The PDK used here is ASAP7 with modified .lib files: the timing, capacitance and power values were changed, while the .lef, .gds and wire RC files are unchanged. All results below are for the modified .lib, and differ from what the original PDK gives.

--- src/rtl/pong_pkg.sv ---
// Shared types and constants for the Pong match sequencer and its displays.
package pong_pkg;

    localparam int SCORE_W = 4;

    typedef enum logic [2:0] {
        ST_IDLE  = 3'd0,
        ST_SERVE = 3'd1,
        ST_PLAY  = 3'd2,
        ST_POINT = 3'd3,
        ST_OVER  = 3'd4
    } state_e;

    localparam logic [1:0] WIN_NONE  = 2'b00;
    localparam logic [1:0] WIN_LEFT  = 2'b01;
    localparam logic [1:0] WIN_RIGHT = 2'b10;

    // Increment that holds at the limit so a score can never pass the winning value.
    function automatic logic [SCORE_W-1:0] sat_inc(input logic [SCORE_W-1:0] s,
                                                   input logic [SCORE_W-1:0] lim);
        return (s >= lim) ? s : s + 1'b1;
    endfunction

endpackage

--- src/rtl/frame_timer.sv ---
// Frame counter with a runtime terminal count; pulses done on the enabled tick that
// reaches the terminal count and wraps to zero in the same cycle.
module frame_timer #(
    parameter int CNT_W = 7
) (
    input  logic             clk,
    input  logic             rst,
    input  logic             clear,
    input  logic             enable,
    input  logic [CNT_W-1:0] terminal,
    output logic             done
);

    logic [CNT_W-1:0] cnt_q, cnt_d, cnt_inc;

    always_comb begin
        cnt_inc = cnt_q + 1'b1;
        cnt_d   = cnt_q;
        done    = 1'b0;
        if (clear) begin
            cnt_d = '0;
        end else if (enable) begin
            if (cnt_inc == terminal) begin
                done  = 1'b1;
                cnt_d = '0;
            end else begin
                cnt_d = cnt_inc;
            end
        end
    end

    always_ff @(posedge clk) begin
        if (rst) cnt_q <= '0;
        else     cnt_q <= cnt_d;
    end

endmodule

--- src/rtl/match_controller.sv ---
// Match sequencer: gates per-frame game steps, issues serves, keeps score and
// declares the winner. All outputs come straight from flops.
module match_controller
    import pong_pkg::*;
#(
    parameter int WIN_SCORE   = 7,
    parameter int SERVE_DELAY = 60,
    parameter int POINT_HOLD  = 90
) (
    input  logic               clk,
    input  logic               rst,
    input  logic               frame_tick,
    input  logic               miss_left,
    input  logic               miss_right,
    input  logic               start,
    input  logic               pause,
    input  logic [7:0]         random,
    output logic               step,
    output logic               serve,
    output logic               serve_dir,
    output logic [SCORE_W-1:0] score_left,
    output logic [SCORE_W-1:0] score_right,
    output logic [1:0]         winner,
    output logic [2:0]         state
);

    localparam int HOLD_MAX = (SERVE_DELAY > POINT_HOLD) ? SERVE_DELAY : POINT_HOLD;
    localparam int CNT_W    = $clog2(HOLD_MAX + 1);
    localparam logic [CNT_W-1:0]   SERVE_TC = CNT_W'(SERVE_DELAY);
    localparam logic [CNT_W-1:0]   POINT_TC = CNT_W'(POINT_HOLD);
    localparam logic [SCORE_W-1:0] WIN_VAL  = SCORE_W'(WIN_SCORE);

    state_e             state_q, state_d;
    logic [SCORE_W-1:0] score_left_q, score_left_d;
    logic [SCORE_W-1:0] score_right_q, score_right_d;
    logic [1:0]         winner_q, winner_d;
    logic               serve_dir_q, serve_dir_d;
    logic               step_q, step_d;
    logic               serve_q, serve_d;
    logic               start_prev_q, start_prev_d;

    logic               start_rise;
    logic               tick_en;
    logic               timer_clear;
    logic               timer_done;
    logic [CNT_W-1:0]   timer_tc;
    logic               unused_rnd;

    assign unused_rnd  = ^random[7:1];
    assign start_rise  = start & ~start_prev_q;
    assign tick_en     = frame_tick & ~pause;
    // One timer serves both waiting states; it sits cleared everywhere else so each
    // SERVE/POINT visit starts counting from zero.
    assign timer_clear = (state_q != ST_SERVE) && (state_q != ST_POINT);
    assign timer_tc    = (state_q == ST_POINT) ? POINT_TC : SERVE_TC;

    frame_timer #(
        .CNT_W(CNT_W)
    ) u_timer (
        .clk     (clk),
        .rst     (rst),
        .clear   (timer_clear),
        .enable  (tick_en),
        .terminal(timer_tc),
        .done    (timer_done)
    );

    always_comb begin
        state_d       = state_q;
        score_left_d  = score_left_q;
        score_right_d = score_right_q;
        winner_d      = winner_q;
        serve_dir_d   = serve_dir_q;
        step_d        = 1'b0;
        serve_d       = 1'b0;
        start_prev_d  = start;

        unique case (state_q)
            ST_IDLE: begin
                if (start_rise) begin
                    serve_dir_d = random[0];
                    state_d     = ST_SERVE;
                end
            end
            ST_SERVE: begin
                if (timer_done) begin
                    serve_d = 1'b1;
                    state_d = ST_PLAY;
                end
            end
            ST_PLAY: begin
                // A miss wins over a same-cycle frame tick: no step for that frame.
                if (miss_left && miss_right) begin
                    serve_dir_d = random[0];
                    state_d     = ST_POINT;
                end else if (miss_left) begin
                    score_right_d = sat_inc(score_right_q, WIN_VAL);
                    serve_dir_d   = 1'b0;
                    state_d       = ST_POINT;
                end else if (miss_right) begin
                    score_left_d = sat_inc(score_left_q, WIN_VAL);
                    serve_dir_d  = 1'b1;
                    state_d      = ST_POINT;
                end else if (tick_en) begin
                    step_d = 1'b1;
                end
            end
            ST_POINT: begin
                if (timer_done) begin
                    if (score_left_q == WIN_VAL) begin
                        winner_d = WIN_LEFT;
                        state_d  = ST_OVER;
                    end else if (score_right_q == WIN_VAL) begin
                        winner_d = WIN_RIGHT;
                        state_d  = ST_OVER;
                    end else begin
                        state_d = ST_SERVE;
                    end
                end
            end
            ST_OVER: begin
                if (start_rise) begin
                    score_left_d  = '0;
                    score_right_d = '0;
                    winner_d      = WIN_NONE;
                    serve_dir_d   = random[0];
                    state_d       = ST_SERVE;
                end
            end
            default: state_d = ST_IDLE;
        endcase
    end

    // start_prev resets high so a start held through reset is not seen as an edge.
    always_ff @(posedge clk) begin
        if (rst) begin
            state_q       <= ST_IDLE;
            score_left_q  <= '0;
            score_right_q <= '0;
            winner_q      <= WIN_NONE;
            serve_dir_q   <= 1'b0;
            step_q        <= 1'b0;
            serve_q       <= 1'b0;
            start_prev_q  <= 1'b1;
        end else begin
            state_q       <= state_d;
            score_left_q  <= score_left_d;
            score_right_q <= score_right_d;
            winner_q      <= winner_d;
            serve_dir_q   <= serve_dir_d;
            step_q        <= step_d;
            serve_q       <= serve_d;
            start_prev_q  <= start_prev_d;
        end
    end

    assign step        = step_q;
    assign serve       = serve_q;
    assign serve_dir   = serve_dir_q;
    assign score_left  = score_left_q;
    assign score_right = score_right_q;
    assign winner      = winner_q;
    assign state       = state_q;

endmodule

--- config.mk ---
export PLATFORM = asap7
export DESIGN_NAME = match_controller
export DESIGN_NICKNAME = d
export VERILOG_FILES = /design/src/rtl/pong_pkg.sv /design/src/rtl/frame_timer.sv /design/src/rtl/match_controller.sv
export SDC_FILE = /design/constraint.sdc
export NUM_CORES = 1
export LEC_CHECK = 0
export ABC_AREA = 1
export ABC_CLOCK_PERIOD_IN_PS = 240
export BUFFER_PORTS_ARGS = -buffer_cell BUFx2_ASAP7_75t_R
export CORE_ASPECT_RATIO = 1.4
export CORE_MARGIN = 2
export CORE_UTILIZATION = 45
export CORNER = TC
export DETAILED_ROUTE_END_ITERATION = 8
export PLACE_DENSITY = 0.82
export SLEW_MARGIN = 20
export SYNTH_ARGS = -nofsm -noshare
export SYNTH_HDL_FRONTEND = slang
export SYNTH_SLANG_ARGS = --single-unit
export TC_NLDM_LIB_FILES = /design/modified/asap7sc7p5t_AO_RVT_TT_nldm_211120.lib /design/modified/asap7sc7p5t_INVBUF_RVT_TT_nldm_220122.lib /design/modified/asap7sc7p5t_OA_RVT_TT_nldm_211120.lib /design/modified/asap7sc7p5t_SIMPLE_RVT_TT_nldm_211120.lib /design/modified/asap7sc7p5t_SEQ_RVT_TT_nldm_220123.lib
--- constraint.sdc ---
# times in ps, capacitances in fF
create_clock -name clk -period 240 [get_ports clk]
set_input_delay 24 -clock clk [delete_from_list [all_inputs] [get_ports clk]]
set_output_delay 24 -clock clk [all_outputs]
set_load 1 [all_outputs]
--- asap7_excerpts/config.mk ---
# From asap7/config.mk (excerpt)
# The design's config.mk overrides what is set with ?=.
export DONT_USE_CELLS          = *x1p*_ASAP7* *xp*_ASAP7*
export DONT_USE_CELLS          += SDF* ICG*
export MIN_ROUTING_LAYER       ?= M2
export MIN_CLK_ROUTING_LAYER   ?= M4
export MAX_ROUTING_LAYER       ?= M7
--- asap7_excerpts/tech.lef ---
# From asap7/lef/asap7_tech_1x_201209.lef (excerpt)
LAYER M2
  TYPE ROUTING ;
  DIRECTION HORIZONTAL ;
  WIDTH 0.018 ;
  PITCH 0.045 0.036 ;
END M2
LAYER M3
  TYPE ROUTING ;
  DIRECTION VERTICAL ;
  PITCH 0.036 ;
  WIDTH 0.018 ;
END M3
LAYER M4
  TYPE ROUTING ;
  DIRECTION HORIZONTAL ;
  PITCH 0.048 ;
  WIDTH 0.024 ;
END M4
LAYER M5
  TYPE ROUTING ;
  DIRECTION VERTICAL ;
  PITCH 0.048 ;
  WIDTH 0.024 ;
END M5
LAYER M6
  TYPE ROUTING ;
  DIRECTION HORIZONTAL ;
  PITCH 0.064 ;
  WIDTH 0.032 ;
END M6
LAYER M7
  TYPE ROUTING ;
  DIRECTION VERTICAL ;
  PITCH 0.064 ;
  WIDTH 0.032 ;
  TYPE ROUTING ;
  DIRECTION VERTICAL ;
END M7
# From asap7/lef/asap7sc7p5t_28_R_1x_220121a.lef (excerpt)
SITE asap7sc7p5t
  CLASS CORE ;
  SIZE 0.054 BY 0.270 ;
END asap7sc7p5t
--- asap7_excerpts/setRC.tcl ---
# From asap7/setRC.tcl (excerpt)
# Resistance in kohm and capacitance in fF, per um of wire. Final timing uses extracted values instead.
set_layer_rc -layer M2 -resistance 4.62311E-02 -capacitance 1.84542E-01
set_layer_rc -layer M3 -resistance 3.63251E-02 -capacitance 1.53955E-01
set_layer_rc -layer M4 -resistance 2.03083E-02 -capacitance 1.89434E-01
set_layer_rc -layer M5 -resistance 1.93005E-02 -capacitance 1.71593E-01
set_layer_rc -layer M6 -resistance 1.18619E-02 -capacitance 1.76146E-01
set_layer_rc -layer M7 -resistance 1.25311E-02 -capacitance 1.47030E-01
set_wire_rc -signal -resistance 3.23151E-02 -capacitance 1.73323E-01
set_wire_rc -clock -resistance 5.13971E-02 -capacitance 1.44549E-01
--- asap7_excerpts/modified/cells.lib ---
/* modified .lib: these are not the original PDK's values */
/* Excerpt of the modified library that the flow read. Cells: for some kinds of gate, the type with
   the most total area after synthesis of run 1. Some cells of the worst setup path after layout of
   run 1 are included. Some of that path's arcs have their delay table, with only the index points
   near the path's slews and loads. Of an arc's conditions, only those that set its delay on the
   path are kept. Further tables are examples, with their first few index points only. All files
   have the units and conditions of the first. Other cells, attributes and tables are omitted. */
/* /design/modified/asap7sc7p5t_AO_RVT_TT_nldm_211120.lib (modified) */
library (asap7sc7p5t_AO_RVT_TT_nldm_211120) {
  delay_model : table_lookup;
  capacitive_load_unit (1,ff);
  leakage_power_unit : "1pW";
  time_unit : "1ps";
  voltage_unit : "1V";
  nom_voltage : 0.7;
  lu_table_template (delay_template_7x7_x1) {
    variable_1 : input_net_transition;
    variable_2 : total_output_net_capacitance;
  }
  power_lut_template (power_template_7x7_x1) {
    variable_1 : input_transition_time;
    variable_2 : total_output_net_capacitance;
  }
  cell (AOI21x1_ASAP7_75t_R) {
    area : 0.11664;
    leakage_power () {
      value : 144.733;
    }
    pin (Y) {
      direction : output;
      function : "(!A1 * !B) + (!A2 * !B)";
      timing () {
        related_pin : "A2";
        timing_sense : negative_unate;
        timing_type : combinational;
        cell_rise (delay_template_7x7_x1) {
          index_1 ("5, 10, 20, 40");
          index_2 ("0.72, 1.44");
          values ( \
            "7.48498, 9.55022", \
            "8.48603, 10.5768", \
            "10.3049, 12.5339", \
            "12.9038, 15.59" \
          );
        }
      }
      internal_power () {
        related_pin : "B";
        when : "(!A1 * !A2)";
        rise_power (power_template_7x7_x1) {
          index_1 ("5, 10, 20");
          index_2 ("0.36, 0.72");
          values ( \
            "0.263803, 0.267908", \
            "0.257828, 0.262934", \
            "0.257556, 0.257493" \
          );
        }
      }
    }
    pin (A1) {
      direction : input;
      capacitance : 1.2794;
      rise_capacitance : 1.26365;
      fall_capacitance : 1.2794;
    }
    pin (A2) {
      direction : input;
      capacitance : 1.10778;
      rise_capacitance : 1.10778;
      fall_capacitance : 1.10683;
    }
    pin (B) {
      direction : input;
      capacitance : 1.30453;
      rise_capacitance : 1.30453;
      fall_capacitance : 1.30226;
    }
  }
}
/* /design/modified/asap7sc7p5t_INVBUF_RVT_TT_nldm_220122.lib (modified) */
library (asap7sc7p5t_INVBUF_RVT_TT_nldm_211120) {
  lu_table_template (delay_template_7x7_x1) {
    variable_1 : input_net_transition;
    variable_2 : total_output_net_capacitance;
  }
  power_lut_template (power_template_7x7_x1) {
    variable_1 : input_transition_time;
    variable_2 : total_output_net_capacitance;
  }
  cell (BUFx6f_ASAP7_75t_R) {
    area : 0.1458;
    leakage_power () {
      value : 270.12;
    }
    pin (Y) {
      direction : output;
      function : "A";
      timing () {
        related_pin : "A";
        timing_sense : positive_unate;
        timing_type : combinational;
        cell_rise (delay_template_7x7_x1) {
          index_1 ("5, 10");
          index_2 ("2.88, 5.76, 11.52");
          values ( \
            "15.2765, 17.7948, 22.2174", \
            "17.0767, 19.5899, 24.0188" \
          );
        }
      }
    }
    pin (A) {
      direction : input;
      capacitance : 1.05853;
      rise_capacitance : 1.05749;
      fall_capacitance : 1.05853;
    }
  }
  cell (INVx1_ASAP7_75t_R) {
    area : 0.04374;
    leakage_power () {
      value : 33.7648;
    }
    pin (Y) {
      direction : output;
      function : "!A";
      timing () {
        related_pin : "A";
        timing_sense : negative_unate;
        timing_type : combinational;
        cell_rise (delay_template_7x7_x1) {
          index_1 ("5, 10, 20");
          index_2 ("0.72, 1.44");
          values ( \
            "5.31851, 7.57776", \
            "6.69851, 8.94424", \
            "8.92676, 11.7568" \
          );
        }
      }
      internal_power () {
        related_pin : "A";
        rise_power (power_template_7x7_x1) {
          index_1 ("5, 10");
          index_2 ("0.72, 1.44, 2.88");
          values ( \
            "0.139812, 0.143471, 0.145942", \
            "0.133673, 0.137124, 0.138181" \
          );
        }
      }
    }
    pin (A) {
      direction : input;
      capacitance : 0.657124;
      rise_capacitance : 0.657124;
      fall_capacitance : 0.656826;
    }
  }
}
/* /design/modified/asap7sc7p5t_OA_RVT_TT_nldm_211120.lib (modified) */
library (asap7sc7p5t_OA_RVT_TT_nldm_211120) {
  lu_table_template (delay_template_7x7_x1) {
    variable_1 : input_net_transition;
    variable_2 : total_output_net_capacitance;
  }
  cell (OA21x2_ASAP7_75t_R) {
    area : 0.10206;
    leakage_power () {
      value : 149.37;
    }
    pin (Y) {
      direction : output;
      function : "(A1 * B) + (A2 * B)";
    }
    pin (A1) {
      direction : input;
      capacitance : 0.693355;
      rise_capacitance : 0.683931;
      fall_capacitance : 0.693355;
    }
    pin (A2) {
      direction : input;
      capacitance : 0.731114;
      rise_capacitance : 0.729905;
      fall_capacitance : 0.731114;
    }
    pin (B) {
      direction : input;
      capacitance : 0.715817;
      rise_capacitance : 0.715817;
      fall_capacitance : 0.706389;
    }
  }
  cell (OAI21x1_ASAP7_75t_R) {
    area : 0.11664;
    pin (Y) {
      direction : output;
      function : "(!A1 * !A2) + (!B)";
      timing () {
        related_pin : "A2";
        timing_sense : negative_unate;
        timing_type : combinational;
        cell_fall (delay_template_7x7_x1) {
          index_1 ("10, 20");
          index_2 ("1.44, 2.88");
          values ( \
            "12.046, 16.4877", \
            "14.443, 19.1021" \
          );
        }
      }
    }
    pin (A1) {
      direction : input;
      capacitance : 1.3905;
      rise_capacitance : 1.3905;
      fall_capacitance : 1.37131;
    }
    pin (A2) {
      direction : input;
      capacitance : 1.19062;
      rise_capacitance : 1.19062;
      fall_capacitance : 1.19053;
    }
    pin (B) {
      direction : input;
      capacitance : 1.56336;
      rise_capacitance : 1.56069;
      fall_capacitance : 1.56336;
    }
  }
}
/* /design/modified/asap7sc7p5t_SIMPLE_RVT_TT_nldm_211120.lib (modified) */
library (asap7sc7p5t_SIMPLE_RVT_TT_nldm_211120) {
  lu_table_template (delay_template_7x7_x1) {
    variable_1 : input_net_transition;
    variable_2 : total_output_net_capacitance;
  }
  cell (AND3x1_ASAP7_75t_R) {
    area : 0.08748;
    leakage_power () {
      value : 86.6536;
    }
    pin (Y) {
      direction : output;
      function : "(A * B * C)";
      timing () {
        related_pin : "A";
        timing_sense : positive_unate;
        timing_type : combinational;
        cell_rise (delay_template_7x7_x1) {
          index_1 ("5, 10");
          index_2 ("0.72, 1.44");
          values ( \
            "22.5603, 26.4562", \
            "23.895, 27.8396" \
          );
        }
      }
    }
    pin (A) {
      direction : input;
      capacitance : 0.690013;
      rise_capacitance : 0.689249;
      fall_capacitance : 0.690013;
    }
    pin (B) {
      direction : input;
      capacitance : 0.647028;
      rise_capacitance : 0.647028;
      fall_capacitance : 0.633088;
    }
    pin (C) {
      direction : input;
      capacitance : 0.646179;
      rise_capacitance : 0.646179;
      fall_capacitance : 0.630954;
    }
  }
  cell (NAND2x1_ASAP7_75t_R) {
    area : 0.08748;
    leakage_power () {
      value : 116.781;
    }
    pin (Y) {
      direction : output;
      function : "(!A) + (!B)";
    }
    pin (A) {
      direction : input;
      capacitance : 1.19812;
      rise_capacitance : 1.19812;
      fall_capacitance : 1.1543;
    }
    pin (B) {
      direction : input;
      capacitance : 1.1983;
      rise_capacitance : 1.1965;
      fall_capacitance : 1.1983;
    }
  }
  cell (NAND3x1_ASAP7_75t_R) {
    area : 0.16038;
    pin (Y) {
      direction : output;
      function : "(!A) + (!B) + (!C)";
      timing () {
        related_pin : "B";
        timing_sense : negative_unate;
        timing_type : combinational;
        cell_rise (delay_template_7x7_x1) {
          index_1 ("20, 40");
          index_2 ("2.88, 5.76, 11.52");
          values ( \
            "25.3969, 36.4773, 58.5692", \
            "32.5628, 43.7028, 65.595" \
          );
        }
      }
    }
    pin (A) {
      direction : input;
      capacitance : 1.56523;
      rise_capacitance : 1.56391;
      fall_capacitance : 1.56523;
    }
    pin (B) {
      direction : input;
      capacitance : 1.525;
      rise_capacitance : 1.525;
      fall_capacitance : 1.46068;
    }
    pin (C) {
      direction : input;
      capacitance : 1.46168;
      rise_capacitance : 1.46168;
      fall_capacitance : 1.39128;
    }
  }
  cell (NOR2x1_ASAP7_75t_R) {
    area : 0.08748;
    leakage_power () {
      value : 109.964;
    }
    pin (Y) {
      direction : output;
      function : "(!A * !B)";
    }
    pin (A) {
      direction : input;
      capacitance : 1.20163;
      rise_capacitance : 1.15649;
      fall_capacitance : 1.20163;
    }
    pin (B) {
      direction : input;
      capacitance : 1.22062;
      rise_capacitance : 1.22062;
      fall_capacitance : 1.21765;
    }
  }
  cell (NOR2x2_ASAP7_75t_R) {
    area : 0.1458;
    pin (Y) {
      direction : output;
      function : "(!A * !B)";
      timing () {
        related_pin : "B";
        timing_sense : negative_unate;
        timing_type : combinational;
        cell_fall (delay_template_7x7_x1) {
          index_1 ("20, 40, 80");
          index_2 ("5.76, 11.52, 23.04");
          values ( \
            "19.6163, 28.8493, 47.2413", \
            "25.8159, 35.8754, 54.1853", \
            "34.5781, 47.9096, 68.5357" \
          );
        }
      }
    }
    pin (A) {
      direction : input;
      capacitance : 2.31695;
      rise_capacitance : 2.23517;
      fall_capacitance : 2.31695;
    }
    pin (B) {
      direction : input;
      capacitance : 2.461;
      rise_capacitance : 2.461;
      fall_capacitance : 2.45222;
    }
  }
  cell (OR3x1_ASAP7_75t_R) {
    area : 0.08748;
    leakage_power () {
      value : 94.835;
    }
    pin (Y) {
      direction : output;
      function : "(A) + (B) + (C)";
    }
    pin (A) {
      direction : input;
      capacitance : 0.597424;
      rise_capacitance : 0.597424;
      fall_capacitance : 0.595306;
    }
    pin (B) {
      direction : input;
      capacitance : 0.558593;
      rise_capacitance : 0.54716;
      fall_capacitance : 0.558593;
    }
    pin (C) {
      direction : input;
      capacitance : 0.558881;
      rise_capacitance : 0.546383;
      fall_capacitance : 0.558881;
    }
  }
  cell (OR4x1_ASAP7_75t_R) {
    area : 0.10206;
    pin (Y) {
      direction : output;
      function : "(A) + (B) + (C) + (D)";
      timing () {
        related_pin : "A";
        timing_sense : positive_unate;
        timing_type : combinational;
        cell_fall (delay_template_7x7_x1) {
          index_1 ("20, 40");
          index_2 ("1.44, 2.88");
          values ( \
            "36.2266, 42.3501", \
            "41.531, 47.6066" \
          );
        }
      }
    }
    pin (A) {
      direction : input;
      capacitance : 0.602137;
      rise_capacitance : 0.602137;
      fall_capacitance : 0.598423;
    }
    pin (B) {
      direction : input;
      capacitance : 0.557374;
      rise_capacitance : 0.546485;
      fall_capacitance : 0.557374;
    }
    pin (C) {
      direction : input;
      capacitance : 0.553255;
      rise_capacitance : 0.542399;
      fall_capacitance : 0.553255;
    }
    pin (D) {
      direction : input;
      capacitance : 0.572904;
      rise_capacitance : 0.56034;
      fall_capacitance : 0.572904;
    }
  }
  cell (XOR2x2_ASAP7_75t_R) {
    area : 0.16038;
    leakage_power () {
      value : 179.471;
    }
    pin (Y) {
      direction : output;
      function : "(A * !B) + (!A * B)";
      timing () {
        related_pin : "A";
        timing_sense : negative_unate;
        timing_type : combinational;
        when : "B";
        cell_rise (delay_template_7x7_x1) {
          index_1 ("20, 40");
          index_2 ("1.44, 2.88");
          values ( \
            "34.8309, 38.3693", \
            "39.7014, 43.2752" \
          );
        }
      }
    }
    pin (A) {
      direction : input;
      capacitance : 1.23392;
      rise_capacitance : 1.12446;
      fall_capacitance : 1.23392;
    }
    pin (B) {
      direction : input;
      capacitance : 1.30252;
      rise_capacitance : 1.30252;
      fall_capacitance : 1.29221;
    }
  }
}
/* /design/modified/asap7sc7p5t_SEQ_RVT_TT_nldm_220123.lib (modified) */
library (asap7sc7p5t_SEQ_RVT_TT_nldm_220123) {
  lu_table_template (delay_template_7x7) {
    variable_1 : input_net_transition;
    variable_2 : total_output_net_capacitance;
  }
  power_lut_template (passive_power_template_7x1) {
    variable_1 : input_transition_time;
  }
  cell (DFFHQNx1_ASAP7_75t_R) {
    area : 0.2916;
    leakage_power () {
      value : 232.034;
    }
    pin (QN) {
      direction : output;
      function : "IQN";
    }
    pin (CLK) {
      direction : input;
      capacitance : 0.588673;
      rise_capacitance : 0.588339;
      fall_capacitance : 0.588673;
      internal_power () {
        when : "(!D * !QN)";
        fall_power (passive_power_template_7x1) {
          index_1 ("5, 10");
          values ( \
            "0.877971, 0.87272" \
          );
        }
      }
    }
    pin (D) {
      direction : input;
      capacitance : 0.692939;
      rise_capacitance : 0.692939;
      fall_capacitance : 0.689075;
    }
    ff (IQN,IQNN) {
      clocked_on : "CLK";
      next_state : "!D";
    }
  }
  cell (DFFHQNx2_ASAP7_75t_R) {
    area : 0.30618;
    pin (QN) {
      direction : output;
      function : "IQN";
      timing () {
        related_pin : "CLK";
        timing_sense : non_unate;
        timing_type : rising_edge;
        cell_rise (delay_template_7x7) {
          index_1 ("20, 40, 80, 160");
          index_2 ("1.44, 2.88, 5.76");
          values ( \
            "47.8838, 52.4917, 59.724", \
            "52.2841, 56.8816, 64.1188", \
            "58.3731, 62.9835, 70.2202", \
            "66.5968, 71.2131, 78.4547" \
          );
        }
      }
    }
    pin (CLK) {
      direction : input;
      capacitance : 0.588825;
      rise_capacitance : 0.588825;
      fall_capacitance : 0.5884;
    }
    pin (D) {
      direction : input;
      capacitance : 0.693196;
      rise_capacitance : 0.693196;
      fall_capacitance : 0.689284;
    }
    ff (IQN,IQNN) {
      clocked_on : "CLK";
      next_state : "!D";
    }
  }
}
The following results are with the modified .lib, not the original.
Use of the excerpt's cells after synthesis of run 1 --
Cells by type:
- DFFHQNx1 | count 24, area 6.998 sq um
- AOI21x1 | count 18, area 2.100 sq um
- INVx1 | count 48, area 2.100 sq um
- NOR2x1 | count 16, area 1.400 sq um
- NAND2x1 | count 13, area 1.137 sq um
- OA21x2 | count 9, area 0.919 sq um
- AND3x1 | count 9, area 0.787 sq um
- NAND3x1 | count 4, area 0.642 sq um
- XOR2x2 | count 4, area 0.642 sq um
- NOR2x2 | count 4, area 0.583 sq um
- OR3x1 | count 6, area 0.525 sq um
- OAI21x1 | count 3, area 0.350 sq um
- OR4x1 | count 2, area 0.204 sq um
- BUFx6f | count 1, area 0.146 sq um
- types not in the excerpt (15) | count 38, area 4.330 sq um
- all cells | count 199, area 22.861 sq um

Slew, load and delay along the final worst setup path of run 1 --
Loads are pin plus wire capacitance. Wire resistance can move a delay away from a plain table lookup.
Start of the path: path type flip-flop to flip-flop, clock arrival at the launching flip-flop 53.8 ps
Arc by arc:
- DFFHQNx2 | pins CLK->QN, edge in and out rise->rise, input wire delay 0.0 ps, input slew 48.9 ps, fanout 3, load capacitance 4.29 fF, arc delay 61.6 ps
- NOR2x2 | pins B->Y, edge in and out rise->fall, input wire delay 0.3 ps, input slew 29.2 ps, fanout 5, load capacitance 7.77 fF, arc delay 25.4 ps
- XOR2x2 | pins A->Y, edge in and out fall->rise, input wire delay 0.9 ps, input slew 35.2 ps, fanout 2, load capacitance 2.01 fF, arc delay 39.9 ps
- OAI21x1 | pins A2->Y, edge in and out rise->fall, input wire delay 0.1 ps, input slew 14.6 ps, fanout 2, load capacitance 2.24 fF, arc delay 15.6 ps
- NAND3x1 | pins B->Y, edge in and out fall->rise, input wire delay 0.2 ps, input slew 25.0 ps, fanout 3, load capacitance 3.51 fF, arc delay 29.5 ps
- AOI21x1 | pins B->Y, edge in and out rise->fall, input wire delay 0.5 ps, input slew 42.1 ps, fanout 7, load capacitance 5.73 fF, arc delay 23.1 ps
- OR4x1 | pins A->Y, edge in and out fall->fall, input wire delay 1.1 ps, input slew 31.1 ps, fanout 1, load capacitance 1.62 fF, arc delay 39.8 ps
- AOI21x1 | pins A2->Y, edge in and out fall->rise, input wire delay 0.4 ps, input slew 19.6 ps, fanout 1, load capacitance 0.75 fF, arc delay 10.3 ps
End of the path: data arrival time 302.5 ps, data required time 281.5 ps, slack -21.0 ps

The following results are with the modified .lib, not the original.
==> results of run 1 <==
-- cell usage after synthesis, types with 2 or more instances --
| master | instances | area [um2] |
|---|---|---|
| INVx1 | 48 | 2.10 |
| DFFHQNx1 | 24 | 7.00 |
| AOI21x1 | 18 | 2.10 |
| NOR2x1 | 16 | 1.40 |
| NAND2x1 | 13 | 1.14 |
| AND3x1 | 9 | 0.787 |
| OA21x2 | 9 | 0.919 |
| AO21x1 | 8 | 0.700 |
| AND2x2 | 6 | 0.525 |
| OR3x1 | 6 | 0.525 |
| AOI211x1 | 5 | 0.875 |
| OA211x2 | 5 | 0.583 |
| NAND3x1 | 4 | 0.642 |
| NOR2x2 | 4 | 0.583 |
| XOR2x2 | 4 | 0.642 |
| INVx2 | 3 | 0.175 |
| OAI21x1 | 3 | 0.350 |
| AND3x2 | 2 | 0.204 |
| OR4x1 | 2 | 0.204 |
-- per-stage QoR --
step                setup TNS (ps)  setup WS [ps]  power (uW)  hold WS, ps
global route                  -242          -29.9         551         4.57
CTS                           -143          -18.6         538         6.63
finish                        -153          -21.0         536         5.22
global placement             -62.6          -10.9         472         45.4
detailed placement           -92.8          -15.5         473         45.5
floorplan                    -85.7          -17.5         385         35.2
-- cells by family (layout without fill, tap and decap cells) --
family	after synthesis	after routing	share of synthesized area
XOR/XNOR	4	4	0.0281
buffers and inverters	56	118	0.124
AO/OA/AOI/OAI	49	49	0.252
flip-flops	24	24	0.306
AND/OR/NAND/NOR	66	66	0.290
-- layout make-up --
class / instances / area [um2] / share of cell area
multi-input combinational: 119 / 13.2 / 0.441
sequential: 24 / 7.01 / 0.234
timing repair buffer: 61 / 5.19 / 0.173
inverter: 53 / 2.51 / 0.0837
tap: 60 / 1.75 / 0.0584
clock buffer: 4 / 0.292 / 0.00973
-- flip-flops by register name, summed over array words and instances, names as in the netlist --
signal and cells:
serve_dir 1, state 3, start_prev_q 1, score_left 4, score_right 4, step 1
winner 2, serve 1, u_timer.cnt_q 7
-- worst max-delay path, delay by kind of cell, from the launching register on --
kind            cells  cell delay [ps]
compound gates      3               49
xor+xnor            1               40
simple gates        3               95
flops               1               62
-- routing by layer --
layer / global-route usage / up-vias / part of all wire
M3: 0.102 / 66 / 0.54
M4: 0.0125 / 14 / 0.062
M6: 0 / 0 / 0
M5: 0.00903 / 0 / 0.021
M1: - / 750 / -
M2: 0.0826 / 914 / 0.37
M7: 0 / - / 0
-- report_power, final --
group          switching, uW  total [uW]  internal, uW
Clock                   41.2        71.3          30.1
Combinational            103         243           141
Sequential              9.72         221           212
Total                    154         536           382
-- final timing paths --
| path | start | to | slack, ps | cells past startpoint |
|---|---|---|---|---|
| max | u_timer.cnt_q[0] | u_timer.cnt_q[4] | -21 | 7 |
| min reg2reg | score_right[2] | score_right[2] | 44 | 1 |
| min | rst | winner[0] | 5 | 3 |
| max reg2reg | u_timer.cnt_q[0] | u_timer.cnt_q[4] | -21 | 7 |
-- layout by cell type (no fill, tap or decap) --
| cell | netlist | final |
|---|---|---|
| INVx1 | 48 | 47 |
| NAND3x2 | 1 | 2 |
| AND2x2 | 6 | 6 |
| NAND2x1 | 13 | 13 |
| NAND3x1 | 4 | 3 |
| OR3x1 | 6 | 6 |
| NAND2x2 | 1 | 1 |
| AND3x1 | 9 | 9 |
| BUFx2 | 1 | 30 |
| OAI21x1 | 3 | 3 |
| DFFHQNx1 | 24 | 23 |
| NOR2x1 | 16 | 15 |
| DFFHQNx2 | 0 | 1 |
| BUFx6f | 1 | 4 |
| AND3x2 | 2 | 2 |
| INVx3 | 1 | 1 |
| OA21x2 | 9 | 9 |
| BUFx3 | 0 | 31 |
| INVx2 | 3 | 4 |
| OA211x2 | 5 | 5 |
| OR2x2 | 1 | 1 |
| AND4x1 | 1 | 1 |
| NOR2x2 | 4 | 5 |
| AO21x1 | 8 | 8 |
| AO31x2 | 1 | 1 |
| AOI21x1 | 18 | 18 |
| OR4x1 | 2 | 2 |
| AOI211x1 | 5 | 5 |
| INVx8 | 1 | 1 |
| XOR2x2 | 4 | 4 |
-- repair_timing --
item,in CTS,in global routing
setup endpoints to repair,11,12
resized for setup,2,2
setup buffers,2,1
hold buffers,3,0
pin swaps,6,1
hold endpoints to repair,7,0
cloned,0,0
==> impl_metrics.toml, run 1 <==
[detailed_routing]
via_count = 1744
vias_per_cell = 5.43
antenna_left = 0
drc_errors = 0
dr_wl_m4_um = 26
wl_m3_um = 228
first_pass_iters = 2
drt-m2-wl_um = 154
routedWlPerCell_um = 1.31
drt-total-wl_um = 419
drt_iter0_drc = 19

[worst_setup_path]
crit_path_max_incr_delay_ps = 62
crit_fanout = 7
slowest_stage = "DFFHQNx2"
crit_path_frequent_cell = "AOI21x1"
cp_cell_sequence = "NOR2x2 > XOR2x2 > OAI21x1 > NAND3x1 > AOI21x1 > OR4x1 > AOI21x1"
end_kind = "flip-flop"
crit_type = "flip-flop to flip-flop"
cp-start-kind = "flip-flop"
arrival_ps = 303
worstPathRequired_ps = 282

[synthesis]
synth_cells = 199
synth-main-ff-cell = "DFFHQNx1"
syn_nets = 214
ys_async_sr_fraction = 0
synth_area_um2 = 22.9
ys_seq_elements = 24
ys_types = 29
ys_warn_count = 1
avgSynthCellArea_um2 = 0.115
synth-seq-area-share = 0.306

[sta]
setup_viol = 11
worstMarginPinSlew_ps = 66.1
max-slew-margin-rel = 0.794
finalMaxSlewViolations = 0
fmax_ghz = 3.83
period_needed_ps = 261
hold_viol = 0
clock_skew_ps = 5.98
grt_setup_unrepaired = "yes"
layout_setup_ws_ps = -21.0
timing.final.crit_share = 1.09

[power_and_ir_drop]
p_per_area_nw_per_um2 = 17900
ir_worst_vdd_mv = 4.14
p_leak_uw = 0.0262

[final_layout]
fin_area_um2 = 30.0
nFillCells = 261
drive_gt1_frac = 0.414
finalNonFillerCells = 321
fin_nets = 277
utilization = 0.623
area_growth_pct = 31.1
antennaDiodeCount = 0

[clocking]
cts_tree = "built"
htreeDepth = 1
cts.sinks = 24
clock-root-buffer = "BUFx2"
clock_latency_ps = 55
clkSlewWorstSetupHoldPaths_ps = 50
numCtsBuffers = 3
cts_buffer_depth = 2

[global_routing]
grt_pass1_vias = 1796
grt_max_degree = 14
grt.overflow.total = 0
grt_pass1_wl_um = 722
track_usage = 0.0433

[die]
fp.dieArea_um2 = 125
core-area_um2 = 48.1
rows = 30
start_util = 0.475
die_y_um = 12.4
top_level_ports = 31
die_w_um = 10.0

[job]
maxCapViolCount = 0

[placement]
portBuffers = 23
dp_hpwl_um = 362
dp.cells = 311
place.gp.congestion = 0.506
dpl_cell_area_um2 = 28.9

[status]
status = "finished, violations left"
violations = "negative setup slack"

[min_path]
worstHoldPathType = "input port to flip-flop"
(Power assumes the default switching activity.)
==> run 2, diff against run 1 <==
Settings changed: GPL_TIMING_DRIVEN set to 0.
The following results are with the modified .lib, not the original.
==> run 2 against run 1 <==
Via count shrank 0.46%. Global-route usage shrank 0.097 points. Sequential share of layout area grew 0.72 points. Utilization shrank 1.7 points. Critical path depth grew 3. The flow still finishes with violations (negative setup slack). Non-clock buffer count shrank 12. First-iteration DRC count shrank 47%.
==> impl_metrics.toml, run 2 (same netlist as run 1, synthesis figures left out) <==
[status]
status = "finished, violations left"
violations = "negative setup slack"

[min_path]
hp-start = "start"
hold_depth = 3
worstHoldPathType = "input port to flip-flop"
min_to = "start_prev_q"

[die]
start_util = 0.475
core-area_um2 = 48.1
fp.dieArea_um2 = 125
die_y_um = 12.4
die_w_um = 10.0
top_level_ports = 31
rows = 30

[clocking]
numCtsBuffers = 3
htreeDepth = 1
clock-root-buffer = "BUFx2"
clkSlewWorstSetupHoldPaths_ps = 48
cts_buffer_depth = 2
clock_latency_ps = 54
cts_tree = "built"
cts.sinks = 24

[sta]
max-slew-margin-rel = 0.786
timing.final.crit_share = 1.10
worstMarginPinSlew_ps = 68.6
setup_viol = 11
fmax_ghz = 3.79
period_needed_ps = 264
hold_viol = 0
finalMaxSlewViolations = 0
grt_setup_unrepaired = "yes"
layout_setup_ws_ps = -23.6
clock_skew_ps = 5.75

[final_layout]
regMostFlops = "u_timer.cnt_q"
utilization = 0.606
antennaDiodeCount = 0
layout_common_cells = "INVx1 (47), BUFx2 (32), DFFHQNx1 (22)"
nFillCells = 244
finalNonFillerCells = 309
area.sequential_um2 = 7.03
fin_area_um2 = 29.1
final_common_cell = "INVx1"
fin_nets = 265
multi_input_comb_area_um2 = 13.4
drive_gt1_frac = 0.402
largest_reg_flops = 7
area_growth_pct = 27.5

[worst_setup_path]
end_kind = "flip-flop"
worstPathRequired_ps = 282
arrival_ps = 306
crit_fanout = 7
rr_startpoint = "u_timer.cnt_q[0]"
cp-start-kind = "flip-flop"
regToRegSetupSlack_ps = -24
rr_endpoint = "u_timer.cnt_q[4]"
crit_type = "flip-flop to flip-flop"
reg2regPathDepth = 10

[global_routing]
grt_pass1_wl_um = 700
grt_max_degree = 14
grt_pass1_vias = 1635
track_usage = 0.0423
grt.overflow.total = 0

[placement]
dp_hpwl_um = 334
dpl_cell_area_um2 = 26.2
portBuffers = 22
place.gp.congestion = 0.505
dp.cells = 281

[power_and_ir_drop]
ir_worst_vdd_mv = 4.83
power.total_uw = 527
p_leak_uw = 0.0250
p_per_area_nw_per_um2 = 18100

[detailed_routing]
drc_errors = 0
drt_iter0_drc = 10
via_count = 1736
antenna_left = 0
drt-total-wl_um = 432
first_pass_iters = 2
routedWlPerCell_um = 1.40
vias_per_cell = 5.62

[job]
maxCapViolCount = 0
-- run 2: power breakdown --
part | internal (uW) | switching (uW)
Combinational | 129 | 105
Clock | 30.1 | 40.7
Sequential | 212 | 9.84
Total | 371 | 156
-- run 2: timing repair --
action	in CTS	in global routing
hold endpoints to repair	8	0
endpoints found under the setup margin	15	17
pin swaps	12	10
setup buffers	7	12
gates resized for setup	3	6
hold buffers	5	0
-- run 2: metrics by stage --
stage | hold slack [ps] | TNS, ps | worst slack [ps]
6_report | 7.87 | -191 | -23.6
3_3_place_gp | 44.6 | -218 | -26.9
5_1_grt | 6.10 | -280 | -30.9
4_1_cts | 7.76 | -248 | -28.0
3_5_place_dp | 44.9 | -247 | -30.8
2_1_floorplan | 35.2 | -85.7 | -17.5
-- run 2: area by class of cell --
type	count	area share
flip-flops and latches	24	0.241
inverters	53	0.0860
well taps	60	0.0600
repair buffers	46	0.131
plain buffers	3	0.0115
clock buffers	4	0.0100
multi-input cells	119	0.461
-- run 2: worst max-delay path by stage --
| stage | from | end | cells past startpoint | slack (ps) |
|---|---|---|---|---|
| finish | u_timer.cnt_q[0] | u_timer.cnt_q[4] | 10 | -24 |
| global route | u_timer.cnt_q[0] | winner[0] | 10 | -31 |
| CTS | u_timer.cnt_q[1] | u_timer.cnt_q[4] | 8 | -28 |
| detailed placement | u_timer.cnt_q[1] | winner[1] | 9 | -31 |
| global placement | u_timer.cnt_q[1] | winner[1] | 9 | -27 |
| floorplan | u_timer.cnt_q[1] | winner[0] | 9 | -17 |
-- run 2: per-layer routing --
metal	part of all wire	up-vias	wire [um]	global-route usage
M1	-	726	-	-
M2	0.38	940	163	0.0822
M3	0.55	60	236	0.0978
M4	0.046	10	20	0.0108
M5	0.028	0	12	0.0114
M6	0	0	0	0
M7	0	-	0	0
-- run 2: critical path: stages, from the launching register on --
cell      delay (ps)
DFFHQNx2          67
NOR2x2            26
BUFx6f            26
NAND2x2           10
INVx2              7
AO21x1            17
AOI21x1           12
NAND2x2           16
AOI21x1           19
OR4x1             39
AOI21x1           10
==> run 3, diff against run 2 <==
Settings changed: CTS_BUF_LIST set to BUFx4_ASAP7_75t_R BUFx8_ASAP7_75t_R BUFx16f_ASAP7_75t_R, HOLD_SLACK_MARGIN set to 12.0.
The following results are with the modified .lib, not the original.
==> run 3 against run 2 <==
The flow still finishes with violations (negative setup slack). Clock power increased by 33%. Global-route usage down 0.074 points. Design area down 0.50%. Critical path depth is 2 lower. Sequential power is essentially flat. Register-to-register slack improved by 6 ps. Flip-flop and latch count stayed put. Critical path type unchanged. Power fell by 0.45%. Worst setup slack gained 5.7 ps.
==> impl_metrics.toml, run 3 (same netlist as run 1, synthesis figures left out) <==
[status]
status = "finished, violations left"
violations = "negative setup slack"

[final_layout]
final_common_cell = "INVx1"
fin_area_um2 = 29.0
area_growth_pct = 26.9
layout_common_cells = "INVx1 (47), BUFx2 (29), DFFHQNx1 (22)"
antennaDiodeCount = 0
largest_reg_flops = 7
finalNonFillerCells = 307
regMostFlops = "u_timer.cnt_q"
fin_nets = 263
drive_gt1_frac = 0.393
nFillCells = 249

[sta]
clock_skew_ps = 3.53
layout_setup_ws_ps = -17.9
hold_ws_ps = 15.7
finalMaxSlewViolations = 0
worstMarginPinSlew_ps = 68.6
hold_viol = 0
max-slew-margin-rel = 0.785
setup_tns_ps = -135
period_needed_ps = 258
setup_viol = 11
grt_setup_unrepaired = "yes"
fmax_ghz = 3.88
timing.final.crit_share = 1.07

[clocking]
clkSlewWorstSetupHoldPaths_ps = 29
cts_tree = "built"
clock-root-buffer = "BUFx4"
cts.sinks = 24
htreeDepth = 1
clock_latency_ps = 57
numCtsBuffers = 3
cts_buffer_depth = 2

[power_and_ir_drop]
ir_worst_vdd_mv = 4.17
p_leak_uw = 0.0248
p_per_area_nw_per_um2 = 18100

[global_routing]
track_usage = 0.0416
grt.overflow.total = 0
grt_max_degree = 14
grt_pass1_wl_um = 689
grt_pass1_vias = 1626

[worst_setup_path]
end_kind = "flip-flop"
crit_fanout = 7
crit_type = "flip-flop to flip-flop"
worstPathRequired_ps = 289
cp-start-kind = "flip-flop"
regToRegSetupSlack_ps = -18
arrival_ps = 307

[job]
maxCapViolCount = 0

[detailed_routing]
first_pass_iters = 3
drt_iter0_drc = 21
vias_per_cell = 5.39
antenna_left = 0
via_count = 1654
routedWlPerCell_um = 1.38
drc_errors = 0
drt-total-wl_um = 423

[placement]
dp_hpwl_um = 334
dp.cells = 281
dpl_cell_area_um2 = 26.2
place.gp.congestion = 0.505
portBuffers = 22

[die]
rows = 30
die_y_um = 12.4
core-area_um2 = 48.1
top_level_ports = 31
die_w_um = 10.0
start_util = 0.475
fp.dieArea_um2 = 125

[min_path]
worstHoldPathType = "input port to flip-flop"
==> run 3: cell types whose count changed in the layout (fill, tap and decap cells not counted) <==
| cell | before | now |
|---|---|---|
| BUFx3 | 16 | 13 |
| AO21x1 | 7 | 8 |
| AND2x4 | 1 | 0 |
| AND2x2 | 5 | 6 |
| BUFx2 | 32 | 29 |
| AO21x2 | 1 | 0 |
| BUFx4 | 0 | 4 |
==> run 3: final cells by class <==
cell class                      count  area (um2)  area share
Timing Repair Buffer               44        3.62       0.125
Tap cell                           60        1.75      0.0603
Sequential cell                    24        7.03       0.242
Multi-Input combinational cell    119        13.4       0.461
Buffer                              3       0.335      0.0116
Inverter                           53        2.51      0.0865
Clock buffer                        4       0.408      0.0141
==> run 3: worst paths after layout <==
| kind | start | depth (start not counted) | to |
|---|---|---|---|
| setup reg to reg | state[0] | 8 | u_timer.cnt_q[3] |
| hold / removal | miss_left | 4 | step |
| setup / recovery | state[0] | 8 | u_timer.cnt_q[3] |
| hold reg to reg | score_right[2] | 1 | score_right[2] |
==> run 3: power by group <==
group | switching, uW | internal (uW) | leakage (uW) | total [uW]
sequential | 11.8 | 212 | 0.00544 | 224
combinational | 98.9 | 107 | 0.0190 | 206
clock | 41.1 | 53.2 | 0.000315 | 94.4
total | 152 | 372 | 0.0248 | 524
==> run 3: worst max-delay path: stages (launching register included) <==
cell,delay (ps)
DFFHQNx1,61
INVx2,12
AND3x2,27
INVx1,22
OAI21x1,28
NAND3x2,26
AOI21x1,19
OR4x1,41
AOI21x1,10
==> run 3: timing repair <==
action	CTS	global route
endpoints found under the hold margin	8	0
hold buffers	6	0
resized for setup	2	5
pin swaps	10	7
endpoints found under the setup margin	14	16
cloned	0	0
setup buffers	4	12
==> run 3: metrics by stage <==
step | utilization | setup WS (ps) | power (uW)
2_1_floorplan | - | -17.5 | 385
3_3_place_gp | 0.545 | -26.9 | 417
3_5_place_dp | 0.545 | -30.8 | 418
4_1_cts | 0.574 | -25.7 | 512
5_1_grt | 0.603 | -27.2 | 539
6_report | 0.603 | -17.9 | 524
==> run 3: layer usage <==
metal	share of wire	vias up	wire, um	global-route usage
M1	-	722	-	-
M4	0.057	14	24	0.0108
M6	0	0	0	0
M2	0.37	863	156	0.0813
M3	0.54	55	228	0.0961
M7	0	-	0	0
M5	0.033	0	14	0.0104
